**config.mk**
```make
export PLATFORM = ihp-sg13g2
export DESIGN_NAME = pattern_sweep_gen
export DESIGN_NICKNAME = d
export VERILOG_FILES = /design/src/rtl/pattern_sweep_gen.sv
export SDC_FILE = /design/constraint.sdc
export NUM_CORES = 1
export LEC_CHECK = 0
export ABC_CLOCK_PERIOD_IN_PS = 1500
export BUFFER_PORTS_ARGS = -buffer_cell sg13g2_buf_4
export CAP_MARGIN = 20
export CORE_MARGIN = 22
export CORE_UTILIZATION = 52
export DETAILED_ROUTE_END_ITERATION = 8
export PLACE_DENSITY = 0.72
export SLEW_MARGIN = 20
export SYNTH_ARGS = -nofsm -noshare
export SYNTH_HDL_FRONTEND = slang
export SYNTH_SLANG_ARGS = --single-unit
```
**constraint.sdc**
```tcl
create_clock -name clk -period 1.5 [get_ports clk]
set_input_delay 0.3 -clock clk [delete_from_list [all_inputs] [get_ports clk]]
set_output_delay 0.3 -clock clk [all_outputs]
set_load 0.05 [all_outputs]
```
**src/rtl/pattern_sweep_gen.sv**
```systemverilog
// Exhaustive pattern sequencer (up/down/Gray/LFSR) with rotating-XOR response signature.
// Latency: pattern/idx/valid/busy update one edge after start; done one edge after sweep end.
// Backpressure: none; stimulus is free-running, stop aborts at the next edge.
module pattern_sweep_gen #(
    parameter int WIDTH  = 3,
    parameter int HOLD   = 10,
    parameter int RESP_W = 3
) (
    input  logic              clk,
    input  logic              rst,
    input  logic              start,
    input  logic              stop,
    input  logic [1:0]        mode,
    input  logic              loop,
    input  logic [RESP_W-1:0] resp,
    output logic [WIDTH-1:0]  pattern,
    output logic [WIDTH-1:0]  idx,
    output logic              valid,
    output logic              busy,
    output logic              done,
    output logic [RESP_W-1:0] sig
);
    localparam int HCW = (HOLD > 1) ? $clog2(HOLD) : 1;
    localparam logic [HCW-1:0] HOLD_LAST = HCW'(HOLD - 1);

    // Feedback tap masks, bit t-1 set for 1-indexed tap t.
    localparam logic [7:0] TAP_MASK =
        (WIDTH == 2) ? 8'b0000_0011 :
        (WIDTH == 3) ? 8'b0000_0110 :
        (WIDTH == 4) ? 8'b0000_1100 :
        (WIDTH == 5) ? 8'b0001_0100 :
        (WIDTH == 6) ? 8'b0011_0000 :
        (WIDTH == 7) ? 8'b0110_0000 :
                       8'b1011_1000;
    localparam logic [WIDTH-1:0] TAPS      = TAP_MASK[WIDTH-1:0];
    localparam logic [WIDTH-1:0] LAST_BIN  = WIDTH'(2 ** WIDTH - 1);
    localparam logic [WIDTH-1:0] LAST_LFSR = WIDTH'(2 ** WIDTH - 2);

    localparam logic [1:0] M_UP   = 2'b00;
    localparam logic [1:0] M_DOWN = 2'b01;
    localparam logic [1:0] M_GRAY = 2'b10;
    localparam logic [1:0] M_LFSR = 2'b11;

    typedef enum logic {IDLE, RUN} state_t;

    state_t           state;
    logic [1:0]       mode_q;
    logic [HCW-1:0]   hold_cnt;

    logic [WIDTH-1:0]  idx_nxt;
    logic [WIDTH-1:0]  code_next;
    logic [WIDTH-1:0]  idx_last;
    logic [RESP_W-1:0] sig_rot;
    logic              last_hold;
    logic              sweep_end;
    logic              fb;

    function automatic logic [WIDTH-1:0] first_code(input logic [1:0] m);
        logic [WIDTH-1:0] c;
        case (m)
            M_DOWN:  c = '1;
            M_LFSR:  c = WIDTH'(1);
            default: c = '0;
        endcase
        return c;
    endfunction

    generate
        if (RESP_W == 1) begin : g_rot1
            assign sig_rot = sig;
        end else begin : g_rotn
            assign sig_rot = {sig[RESP_W-2:0], sig[RESP_W-1]};
        end
    endgenerate

    assign last_hold = (hold_cnt == HOLD_LAST);
    assign idx_nxt   = idx + 1'b1;
    assign fb        = ^(pattern & TAPS);
    assign sweep_end = last_hold && (idx == idx_last);

    always_comb begin
        code_next = idx_nxt;
        idx_last  = LAST_BIN;
        case (mode_q)
            M_DOWN: code_next = pattern - 1'b1;
            M_GRAY: code_next = idx_nxt ^ (idx_nxt >> 1);
            M_LFSR: begin
                code_next = {pattern[WIDTH-2:0], fb};
                idx_last  = LAST_LFSR;
            end
            default: code_next = idx_nxt;
        endcase
    end

    always_ff @(posedge clk) begin
        if (rst) begin
            state    <= IDLE;
            mode_q   <= M_UP;
            hold_cnt <= '0;
            pattern  <= '0;
            idx      <= '0;
            sig      <= '0;
            valid    <= 1'b0;
            busy     <= 1'b0;
            done     <= 1'b0;
        end else begin
            valid <= 1'b0;
            done  <= 1'b0;
            case (state)
                IDLE: begin
                    if (start) begin
                        state    <= RUN;
                        busy     <= 1'b1;
                        mode_q   <= mode;
                        pattern  <= first_code(mode);
                        idx      <= '0;
                        sig      <= '0;
                        hold_cnt <= '0;
                        valid    <= 1'b1;
                    end
                end
                RUN: begin
                    // The final-cycle sample is folded even when stop aborts that cycle.
                    if (last_hold) begin
                        sig <= sig_rot ^ resp;
                    end
                    if (stop) begin
                        state    <= IDLE;
                        busy     <= 1'b0;
                        hold_cnt <= '0;
                    end else if (!last_hold) begin
                        hold_cnt <= hold_cnt + 1'b1;
                    end else begin
                        hold_cnt <= '0;
                        if (!sweep_end) begin
                            pattern <= code_next;
                            idx     <= idx_nxt;
                            valid   <= 1'b1;
                        end else if (loop) begin
                            pattern <= first_code(mode_q);
                            idx     <= '0;
                            sig     <= '0;
                            valid   <= 1'b1;
                        end else begin
                            state <= IDLE;
                            busy  <= 1'b0;
                            done  <= 1'b1;
                        end
                    end
                end
            endcase
        end
    end
endmodule

```
# == Yosys cells after proc, flatten, opt, wreduce, memory -nomap -nowiden ==
# Cells that the tools add are included.
# Widths: inputs -> output; s select.
# totals
regBits,19
input_bits,10
out_inout_bits,12
word_cells,79
# classes
addsub,3
eq_ne,14
muxes,42
bitwise_logic,5
n_reduce_logical,6
# op_table
operator,n
$mux 3,15
$pmux 3 s2,5
$mux 1,14
$mux 4,3
$pmux 3 s3,1
$pmux 4 s2,1
$reduce_and 4->1,2
$eq 2x2->1 const B,3
$ne 3x2->1 const B,2
$ne 3x3->1 const B,2
$pmux 1 s2,3
$reduce_or 5->1,1
$add 4x1->4 const B,1
$eq 2x1->1 const B,2
$eq 4x4->1 const B,1
$ne 2x2->1 const B,2
$add 3x1->3 const B,1
$eq 3x3->1,1
$not 1->1,3
$reduce_xor 3->1,1
$sub 3x1->3 const B,1
$xor 3x2->3,1
$xor 3x3->3,1
$ne 2x1->1 const B,1
other kinds (2),2

# == Longest topological paths before layout ==
# Gate-level depths: netlist of run 1.
# depth
depth_word,8
mapped_depth,8
ltp_nobuf,6

# == Worst setup path before layout of run 1 ==
# No wires, ideal clock.
# synth_path
path_type,flip-flop to flip-flop
from,register idx[1]
to,register pattern[0]
setup_ns,0.125
t_arrival_ns,1.190
required_ns,1.375
slack_ns,0.185
stages_incl_launch_ff,7
n_path_buf,0
synth_period_minus_slack_ns,1.315
cell_sequence,dfrbpq_1 and2_2 nand4_1 o21ai_1 nor2_1 nor4_1 nor3_1
# synth_between
elab_chain_len,7
elab_cells_between_ends,11
classes_between,add/sub: 1; eq/ne: 2; mux: 5; bitwise: 1; reduce/logical: 2
# synth_lines
item,line,source
start: declaration,17,"output logic [WIDTH-1:0] idx,"
start signal: assignment,137,idx <= idx_nxt;
$add 3x1->3,77,assign idx_nxt = idx + 1'b1;
$xor 3x2->3,86,M_GRAY: code_next = idx_nxt ^ (idx_nxt >> 1);
$pmux 3 s3,84,case (mode_q)
$mux 3,135,if (!sweep_end) begin
$mux 3,131,end else if (!last_hold) begin
$mux 3,127,if (stop) begin
$pmux 3 s2,109,case (state)
end signal: assignment,115,pattern <= first_code(mode);
end signal: assignment,136,pattern <= code_next;
end signal: assignment,140,pattern <= first_code(mode_q);
end: declaration,16,"output logic [WIDTH-1:0] pattern,"
# Several ways; a longest one is shown, not always the timed one. The select of a mux whose other input is x is not followed.
# A chain may end at the register's enable or synchronous reset.

# == Worst setup path in the final report of run 1 ==
# layout_path
from,register idx[2]
to,register pattern[0]
# layout_between
elab_chain_len,6
elab_cells_between_ends,8
classes_between,eq/ne: 2; mux: 4; reduce/logical: 2
# layout_lines
item,line,source
$eq 3x3->1 (*),79,assign sweep_end = last_hold && (idx == idx_last);
$logic_and 1x1->1 (*),79,
$mux 3,135,
$mux 3,131,
$mux 3,127,
$pmux 3 s2,109,
# Mark *: on every way between the ends. The rest lies on a longest branch, timed or not. The select of a mux whose other input is x is not followed.

==> metrics.md, run 1 <==
| Metric | Value |
|---|---|
| HPWL after detailed placement | `3060 um` |
| Biggest area contributors in the synthesized netlist | `sg13g2_dfrbpq_1, sg13g2_nor2_1, sg13g2_a21oi_1` |
| Top-level I/O count | `22` |
| Final core utilization | `66.2%` |
| Routed wire length per instance | `20.8 um` |
| Part of the total power dissipated in combinational logic | `11.5%` |
| Post-synthesis instance total | `140` |
| Final Routed Wirelength | `3840 um` |
| Library cell occupying the most area in the post-synthesis netlist | `sg13g2_dfrbpq_1` |
| Metal2 Wirelength | `2110 um` |
| Post-synthesis register bit count | `19` |
| Result of the run | `finished, final reports clean` |
| Worst Tran Pin Value | `0.246 ns` |
| Proportion of power drawn by flip-flops and latches | `70.9%` |
| Area of the die | `0.0118 mm^2` |
| Metal3 layer wire length in the routed design | `1600 um` |
| Worst endpoint data arrival time | `1.42 ns` |
| Residual DRC | `0` |
| Leakage dissipation | `96.4 nW` |
| Cell Int Power | `818 uW` |
| Register Area | `931 um^2` |
| Total power draw | `1.01 mW` |
| Reg2reg path depth | `6` |
| Total via count in the routed design | `1064` |
| Clock latency on the worst-skew pair | `0.19 ns` |
| Clock skew after layout | `0.0104 ns` |
| Number of H-tree levels | `2` |
| Clk pin slew, worst setup/hold paths | `0.06 ns` |
| CTS sink cnt | `19` |
| Sw frac | `18.7%` |
| Max Freq | `746 MHz` |
| Number of iterations in the first detailed-routing pass | `4` |
| Antenna violations before repair | `0` |
| Max-cap viol count | `0` |
| Port bufs | `21` |
| Pins over their fanout limit | `0` |
| Die width | `108 um` |
| Ant diodes | `0` |
| Crit-path max cell delay | `0.28 ns` |
| Worst setup EP type | `register` |
| Largest net degree at the start of global routing | `9` |
| Final Net Count | `196` |
| Cell count of the worst hold path | `2` |
| Highest fanout seen on the critical path | `7` |
| Worst setup path category | `reg -> reg` |
| Psw | `188 uW` |
| Routability congestion estimate | `0.492` |
| Most instantiated flip-flop cell in the synthesis netlist | `sg13g2_dfrbpq_1` |
| Vias in the first global route | `1035` |
| Vias/cell | `5.75` |
| Area used by multi-input combinational logic | `0.00108 mm^2` |
| Share of total power in the clock network | `17.6%` |
| Maximum number of buffers from clock root to sink | `2` |
| Mean post-synth cell area | `15.4 um^2` |
| Slowest CP cell | `sg13g2_o21ai_1` |
| Setup repair after global routing missed its margin | `false` |
| Starting density of the core | `55.6%` |
| Cell at the root of the clock tree | `sg13g2_buf_2` |
| Layout Area Growth over Synthesis | `19.1%` |
| Total grt overflow | `0` |
| Portion of synthesized cell area occupied by the leading cell type | `43.0%` |
| Hold Vio Cnt, Final | `0` |
| Worst path cell trace | `and2_2, nand4_1, o21ai_1, nor2_1, nor4_1, nor3_1` |
| Total setup violations reported at the end of the flow | `0` |
| Reg-to-reg startpoint | `idx[2]` |
| Initial DRC count | `64` |
| Cell area power density | `391 mW/mm^2` |
| Final clock period utilization by the worst path | `89.4%` |
| Portion of the post-synthesis area used by sequential elements | `43.0%` |
| # hold bufs at CTS | `0` |
| Quantity of gates resized following cts | `0` |
| Worst-case register-to-register setup slack | `0.16 ns` |
| Filler Cell Count | `192` |
| Top library cells by usage in the layout, fill and taps aside | `sg13g2_buf_4, sg13g2_nor2_1, sg13g2_dfrbpq_1, sg13g2_tiehi, sg13g2_a21oi_1` |
| Clock tree from TritonCTS | `built` |
| Worst supply voltage drop on vdd | `0.00561 V` |
| Synthesized cell area | `0.00216 mm^2` |
| Core region area | `0.00389 mm^2` |
| Std cell rows | `16` |
| Yosys synthesis warning count | `1` |
| Global routing usage summed across all routing layers | `4.77%` |
| Slew headroom | `90.2%` |
| TritonCTS Buffers | `5` |
| Post-route setup TNS | `0 ns` |
| RR Endpoint | `pattern[0]` |
| Share of cells above drive strength 1 | `16.2%` |
| Element type at the critical path start | `register` |
| Slew Viols, Final | `0` |
| Clock period minus final worst setup slack | `1.34 ns` |
| Well Taps | `0` |
| Hold path endpoint | `state` |
| Worst min-delay path category | `in -> reg` |
| Die extent in y | `108 um` |
| Unique masters post-synth | `32` |
| Worst EP required | `1.58 ns` |
| Start point of the worst hold path | `rst` |
| Antenna-violating nets left | `0` |
| Post-CTS Repair Setup Buffers | `0` |
| Global-route wire length before repair | `6210 um` |
| Metal4 Routed Length | `136 um` |
| Most common cell after layout, fill and taps aside | `sg13g2_buf_4` |
==> cells by family (layout without fill, tap and decap cells) <==
kind of cell    Yosys count  after routing  synth area share, %
mux                       1              1                 1.76
xor+xnor                  8              8                 5.37
flops                    19             19                 43.0
compound gates           31             31                 14.0
buf+inv                  11             38                 6.80
other cells               1             19                0.336
simple gates             69             69                 28.7
==> cells in the mapped netlist (all sizes together) (5+ instances only) <==
master,number
o21ai,11
buf,8
dfrbpq,19
nor2,20
nand2,10
a21oi,13
nand4,5
xor2,5
nor2b,7
nor3,10
==> power by group through the flow <==
stage	Sequential (mW)	Clock, mW	Combinational [mW]
detailed placement	0.724	0	0.115
CTS	0.712	0.187	0.115
global placement	0.724	0	0.114
floorplan	0.735	0	0.0716
global route	0.713	0.212	0.127
finish	0.713	0.177	0.116
==> flip-flops by register name, indices dropped and copies added (netlist names) <==
name / flops
valid: 1
mode_q: 2
hold_cnt: 4
busy: 1
pattern: 3
state: 1
idx: 3
done: 1
sig: 3
==> cell type report <==
cell class | instances | share of cell area, %
multi-input cells | 109 | 41.8
inverters | 3 | 0.634
flip-flops and latches | 19 | 36.1
repair buffers | 29 | 14.1
tie cells | 19 | 5.35
clock inverters | 1 | 0.211
clock buffers | 5 | 1.76
==> how the worst max path moves through the flow <==
stage                       from          to  slack, ns
after CTS                 idx[2]  pattern[0]       0.19
after global routing      idx[2]  pattern[0]       0.07
after floorplan           idx[1]  pattern[0]       0.18
after detailed placement  idx[2]  pattern[0]       0.20
final                     idx[2]  pattern[0]       0.16
after global placement    idx[2]  pattern[0]       0.19
==> metrics by stage <==
step | setup slack (ns) | instance area, um^2 | instances | hold slack [ns]
after floorplan | 0.185 | 2290 | 158 | 0.312
after global placement | 0.192 | 2530 | 179 | 0.308
after detailed placement | 0.199 | 2530 | 179 | 0.310
after CTS | 0.190 | 2580 | 185 | 0.235
after global routing | 0.0662 | 2580 | 185 | 0.224
final | 0.159 | 2580 | 185 | 0.247
==> layer usage <==
metal | global-route usage (%) | up-vias | share of wire (%)
Metal5 | 0 | - | 0
Metal1 | - | 572 | -
Metal2 | 13.1 | 465 | 55
Metal3 | 6.83 | 27 | 42
Metal4 | 0 | 0 | 3.5
==> worst max-delay path, delay by kind of cell (launching register included) <==
family             cells  cell delay, ns
DFF                    1            0.25
AOI/OAI and AO/OA      1            0.28
and+or+nand+nor        5            0.71
Note: power is estimated with default switching activity, not from simulation.
==> inputs of run 2 (changes only) <==
--- a/config.mk
+++ b/config.mk
@@ -6,12 +6,13 @@
 export NUM_CORES = 1
 export LEC_CHECK = 0
 export ABC_CLOCK_PERIOD_IN_PS = 1500
-export BUFFER_PORTS_ARGS = -buffer_cell sg13g2_buf_4
+export BUFFER_PORTS_ARGS = -buffer_cell sg13g2_buf_2
 export CAP_MARGIN = 20
 export CORE_MARGIN = 22
 export CORE_UTILIZATION = 52
 export DETAILED_ROUTE_END_ITERATION = 8
 export PLACE_DENSITY = 0.72
+export SETUP_SLACK_MARGIN = 0.3
 export SLEW_MARGIN = 20
 export SYNTH_ARGS = -nofsm -noshare
 export SYNTH_HDL_FRONTEND = slang
==> run 2 against run 1 <==
  * Maximum frequency grew 16%
  * Flip-flop and latch count unchanged
  * Register-to-register slack improved by 0.18 ns
  * Die area unchanged
  * Hold slack gained 0.0056 ns
  * Routed wire length is 10% higher
  * Final cell count grew 6.5%
  * Critical endpoint is now pattern[1]
==> metrics.md, run 2 (synthesis results as in run 1) <==
| Metric | Value |
|---|---|
| Total grt overflow | `0` |
| TritonCTS Buffers | `5` |
| Worst endpoint data arrival time | `1.22 ns` |
| Register bank with the most flops | `hold_cnt` |
| Clock latency on the worst-skew pair | `0.19 ns` |
| Top library cells by usage in the layout, fill and taps aside | `sg13g2_buf_2, sg13g2_nor2_1, sg13g2_tiehi` |
| Final clock period utilization by the worst path | `77.3%` |
| Result of the run | `finished, final reports clean` |
| Clock skew after layout | `0.00343 ns` |
| Vias in the first global route | `1063` |
| Metal2 Wirelength | `2440 um` |
| Highest fanout seen on the critical path | `6` |
| Reg2reg path depth | `7` |
| Routed wire length per instance | `21.5 um` |
| Placed inst area | `0.00241 mm^2` |
| Max-cap viol count | `0` |
| Worst min-delay path category | `in -> reg` |
| Reg-to-reg startpoint | `idx[2]` |
| Worst EP required | `1.56 ns` |
| Routability congestion estimate | `0.489` |
| Flip-flop count of the largest register, all copies and words added | `4` |
| Metal3 layer wire length in the routed design | `1680 um` |
| Number of H-tree levels | `2` |
| Total via count in the routed design | `1139` |
| Clock tree from TritonCTS | `built` |
| Worst Tran Pin Value | `0.209 ns` |
| Worst-case register-to-register setup slack | `0.34 ns` |
| Fin worst setup slack | `0.341 ns` |
| Hold Vio Cnt, Final | `0` |
| Launching element of the worst setup path | `idx[2]` |
| Slew headroom | `91.7%` |
| Leakage dissipation | `89.1 nW` |
| # hold bufs at CTS | `0` |
| Element type at the critical path start | `register` |
| Clock period minus final worst setup slack | `1.16 ns` |
| Total setup violations reported at the end of the flow | `0` |
| Die width | `108 um` |
| Pre-CTS worst setup slack | `0.236 ns` |
| Global routing usage summed across all routing layers | `5.01%` |
| HPWL after detailed placement | `3200 um` |
| Vias/cell | `5.78` |
| Antenna violations before repair | `0` |
| Worst setup path category | `reg -> reg` |
| Post-route setup TNS | `0 ns` |
| Antenna-violating nets left | `0` |
| Worst setup EP type | `register` |
| Number of iterations in the first detailed-routing pass | `4` |
| Initial DRC count | `96` |
| Area of the die | `0.0118 mm^2` |
| Metal4 Routed Length | `112 um` |
| Well Taps | `0` |
| Top-level I/O count | `22` |
| Global-route wire length before repair | `6570 um` |
| Starting density of the core | `55.6%` |
| Worst supply voltage drop on vdd | `0.00251 V` |
| RR Endpoint | `pattern[1]` |
| Max Freq | `862 MHz` |
| Ant diodes | `0` |
| Cell at the root of the clock tree | `sg13g2_buf_2` |
| Std cell rows | `16` |
| CTS sink cnt | `19` |
| Final Routed Wirelength | `4240 um` |
| Core region area | `0.00389 mm^2` |
| Total non-filler cell area in the finished layout | `0.00260 mm^2` |
| Largest net degree at the start of global routing | `9` |
| Clk pin slew, worst setup/hold paths | `0.06 ns` |
| Share of cells above drive strength 1 | `23.4%` |
| Final Net Count | `208` |
| Layout Area Growth over Synthesis | `20.3%` |
| Final core utilization | `66.9%` |
| Cell area power density | `387 mW/mm^2` |
| Slew Viols, Final | `0` |
| Maximum number of buffers from clock root to sink | `2` |
| Residual DRC | `0` |
| Last element of the critical path | `pattern[1]` |
| Pins over their fanout limit | `0` |
| Most common cell after layout, fill and taps aside | `sg13g2_buf_2` |
| Final worst hold slack | `0.252 ns` |
| Port bufs | `21` |
| Die extent in y | `108 um` |
| Setup repair after global routing missed its margin | `true` |
-- run 2: changes by cell type in the layout (fill, tap and decap cells not counted), moves of 2 or more --
cell / before / now
sg13g2_buf_4: 21 / 0
sg13g2_nor3_1: 10 / 8
sg13g2_dfrbpq_1: 19 / 12
sg13g2_buf_2: 5 / 28
sg13g2_dfrbpq_2: 0 / 7
sg13g2_nor3_2: 0 / 2
sg13g2_buf_1: 8 / 18
-- run 2: layout make-up --
cell class	instances	area [um^2]
Clock inverter	1	5.44
Inverter	3	16.3
Sequential cell	19	943
Multi-Input combinational cell	109	1110
Timing Repair Buffer	41	339
Tie cell	19	138
Clock buffer	5	45.4
Fill cell	214	1290
-- run 2: critical path: stages, from the launching register on --
cell             delay (ns)
sg13g2_dfrbpq_2        0.22
sg13g2_and2_2          0.12
sg13g2_nand4_1         0.17
sg13g2_buf_1           0.12
sg13g2_nor3_2          0.10
sg13g2_a21o_1          0.17
sg13g2_nor3_1          0.06
sg13g2_nor3_1          0.09
-- run 2: repair_timing --
item | CTS | global route
setup endpoints to repair | 4 | 7
resized for setup | 1 | 11
setup buffers | 1 | 12
pin swaps | 1 | 9
-- run 2: worst min-delay path by stage --
stage / start / slack [ns] / cells past startpoint / end
2_1_floorplan: hold_cnt[2] / 0.31 / 2 / hold_cnt[2]
3_3_place_gp: busy / 0.30 / 2 / busy
3_5_place_dp: busy / 0.30 / 2 / busy
4_1_cts: rst / 0.24 / 2 / hold_cnt[0]
5_1_grt: rst / 0.23 / 2 / hold_cnt[0]
6_report: rst / 0.25 / 2 / hold_cnt[0]
-- run 2: per-layer routing --
layer   track usage [%]  vias up  share of wire, %
Metal1                -      597                 -
Metal2             13.6      514                58
Metal3             7.31       28                40
Metal4                0        0               2.6
Metal5                0        -                 0
-- run 2: report_power, final --
part	switching [mW]	internal, mW	total, mW
Sequential	0.0124	0.701	0.713
Clock	0.109	0.0683	0.177
Combinational	0.0713	0.0465	0.118
-- run 2: per-stage QoR --
stage | std cells | total power [mW]
6_report | 197 | 1.01
5_1_grt | 197 | 1.05
4_1_cts | 185 | 1.01
3_5_place_dp | 178 | 0.831
3_3_place_gp | 178 | 0.828
2_1_floorplan | 158 | 0.807
==> inputs of run 3 (changes only) <==
--- a/config.mk
+++ b/config.mk
@@ -5,7 +5,7 @@
 export SDC_FILE = /design/constraint.sdc
 export NUM_CORES = 1
 export LEC_CHECK = 0
-export ABC_CLOCK_PERIOD_IN_PS = 1500
+export ABC_CLOCK_PERIOD_IN_PS = 1090
 export BUFFER_PORTS_ARGS = -buffer_cell sg13g2_buf_2
 export CAP_MARGIN = 20
 export CORE_MARGIN = 22
==> constraint.sdc (replaced) <==
create_clock -name clk -period 1.09 [get_ports clk]
set_input_delay 0.218 -clock clk [delete_from_list [all_inputs] [get_ports clk]]
set_output_delay 0.218 -clock clk [all_outputs]
set_load 0.05 [all_outputs]
==> run 3 against run 2 <==
  * Register-to-register slack lost 0.42 ns
  * Critical endpoint unchanged
  * Largest power group unchanged
  * Count of clock-buffer cells in the layout grew 1
  * The run now ends with setup timing unresolved
  * Clock power grew 50%
==> metrics.md, run 3 (synthesis results as in run 1) <==
| Metric | Value |
|---|---|
| Result of the run | `finished, violations left` |
| Violated checks | `setup timing` |
| Metal4 Routed Length | `461 um` |
| Largest net degree at the start of global routing | `9` |
| Pins over their fanout limit | `0` |
| Placed inst area | `0.00254 mm^2` |
| Part of the total power dissipated in combinational logic | `15.4%` |
| Leakage dissipation | `70.6 nW` |
| Total via count in the routed design | `1353` |
| Ant diodes | `0` |
| Starting density of the core | `55.6%` |
| Global-route wire length before repair | `7650 um` |
| Hold Vio Cnt, Final | `0` |
| Post-route setup TNS | `-0.290 ns` |
| Cell Int Power | `1.18 mW` |
| Final clock period utilization by the worst path | `107%` |
| HPWL after detailed placement | `3540 um` |
| Slew headroom | `92.1%` |
| Post-route insts no fill | `225` |
| Cell area power density | `455 mW/mm^2` |
| Max Freq | `857 MHz` |
| Area of the die | `0.0118 mm^2` |
| Worst min-delay path category | `in -> reg` |
| Worst supply voltage drop on vdd | `0.00341 V` |
| Clock period minus final worst setup slack | `1.17 ns` |
| Residual DRC | `0` |
| Worst EP required | `1.18 ns` |
| Die extent in y | `108 um` |
| Die width | `108 um` |
| CTS sink cnt | `19` |
| Clock latency on the worst-skew pair | `0.20 ns` |
| Total power draw | `1.48 mW` |
| Worst Tran Pin Value | `0.199 ns` |
| Worst setup EP type | `register` |
| Total grt overflow | `0` |
| Highest fanout seen on the critical path | `5` |
| Cell count of the worst hold path | `2` |
| Metal3 layer wire length in the routed design | `2010 um` |
| Cell at the root of the clock tree | `sg13g2_buf_2` |
| Psw | `303 uW` |
| Layout Area Growth over Synthesis | `50.6%` |
| Element type at the critical path start | `register` |
| Final Net Count | `235` |
| Maximum number of buffers from clock root to sink | `2` |
| Routed wire length per instance | `25.5 um` |
| Reg2reg path depth | `9` |
| Fin worst setup slack | `-0.0771 ns` |
| Clk pin slew, worst setup/hold paths | `0.06 ns` |
| Proportion of power drawn by flip-flops and latches | `66.7%` |
| Uppermost layer routed | `Metal4` |
| Std cell rows | `16` |
| Most common cell after layout, fill and taps aside | `sg13g2_buf_1` |
| Max-cap viol count | `0` |
| Global routing usage summed across all routing layers | `5.87%` |
| Share of total power in the clock network | `17.9%` |
| Number of iterations in the first detailed-routing pass | `4` |
| Final Routed Wirelength | `5730 um` |
| Core region area | `0.00389 mm^2` |
| Port bufs | `21` |
| Worst endpoint data arrival time | `1.26 ns` |
| Antenna-violating nets left | `0` |
| # hold bufs at CTS | `0` |
| Top library cells by usage in the layout, fill and taps aside | `sg13g2_buf_1, sg13g2_buf_2, sg13g2_tiehi` |
| Antenna violations before repair | `0` |
| Flip-flop count of the largest register, all copies and words added | `4` |
| Total setup violations reported at the end of the flow | `6` |
| Register bank with the most flops | `hold_cnt` |
| Worst setup path category | `reg -> reg` |
| Slew Viols, Final | `0` |
| Well Taps | `0` |
| Routability congestion estimate | `0.505` |
| Clock skew after layout | `0.00302 ns` |
| Vias in the first global route | `1202` |
| Setup repair after global routing missed its margin | `true` |
| Number of H-tree levels | `2` |
| Total instance count after detailed placement | `195` |
| Metal2 Wirelength | `3260 um` |
| Final worst hold slack | `0.177 ns` |
| Clock tree from TritonCTS | `built` |
| Pre-CTS worst setup slack | `-0.00515 ns` |
| TritonCTS Buffers | `5` |
| Vias/cell | `6.01` |
| Initial DRC count | `100` |
| Sw frac | `20.4%` |
| Total non-filler cell area in the finished layout | `0.00326 mm^2` |
| Final core utilization | `83.7%` |
| Top-level I/O count | `22` |
| Share of cells above drive strength 1 | `38.7%` |
[run 3: changes by cell type in the layout (fill, tap and decap cells not counted), moves of 5 or more]
cell | before | now
sg13g2_a21oi_2 | 0 | 5
sg13g2_dfrbpq_2 | 7 | 15
sg13g2_dfrbpq_1 | 12 | 4
sg13g2_buf_8 | 0 | 16
sg13g2_buf_1 | 18 | 30
sg13g2_a21oi_1 | 13 | 8
sg13g2_nor3_2 | 2 | 7
sg13g2_nor3_1 | 8 | 3
[run 3: final timing paths]
path         slack, ns    from           to
max              -0.08  idx[2]   pattern[1]
min               0.18     rst  hold_cnt[2]
max reg2reg      -0.08  idx[2]   pattern[1]
min reg2reg       0.33    busy         busy
[run 3: timing repair]
item,4_1_cts,5_1_grt
pin swaps,8,12
resized for setup,42,39
setup endpoints to repair,27,29
setup buffers,6,17
[run 3: final cells by class]
cell class | instances | area [um^2]
clock buffer | 6 | 52.6
clock inverter | 1 | 5.44
fill | 146 | 633
inverter | 3 | 16.3
multi-input combinational | 109 | 1210
sequential | 19 | 958
tie | 19 | 138
timing repair buffer | 68 | 880
[run 3: critical path, stage by stage, from the launching register on]
cell and delay [ns]:
sg13g2_dfrbpq_2 0.20, sg13g2_and2_2 0.12, sg13g2_nand4_1 0.12, sg13g2_buf_1 0.11, sg13g2_o21ai_1 0.10, sg13g2_buf_2 0.13, sg13g2_buf_2 0.09, sg13g2_nor2_2 0.03
sg13g2_nor3_2 0.09, sg13g2_nor3_2 0.05
[run 3: metal layers]
metal,vias to the layer above,track usage [%]
Metal3,71,7.16
Metal5,-,0
Metal2,629,17.5
Metal1,653,-
Metal4,0,0.241
[run 3: power by group through the flow]
stage	combinational, mW	sequential, mW	clock, mW
2_1_floorplan	0.106	1.01	0
5_1_grt	0.243	0.989	0.299
3_5_place_dp	0.158	0.996	0
4_1_cts	0.182	0.983	0.266
6_report	0.228	0.988	0.266
3_3_place_gp	0.153	0.995	0
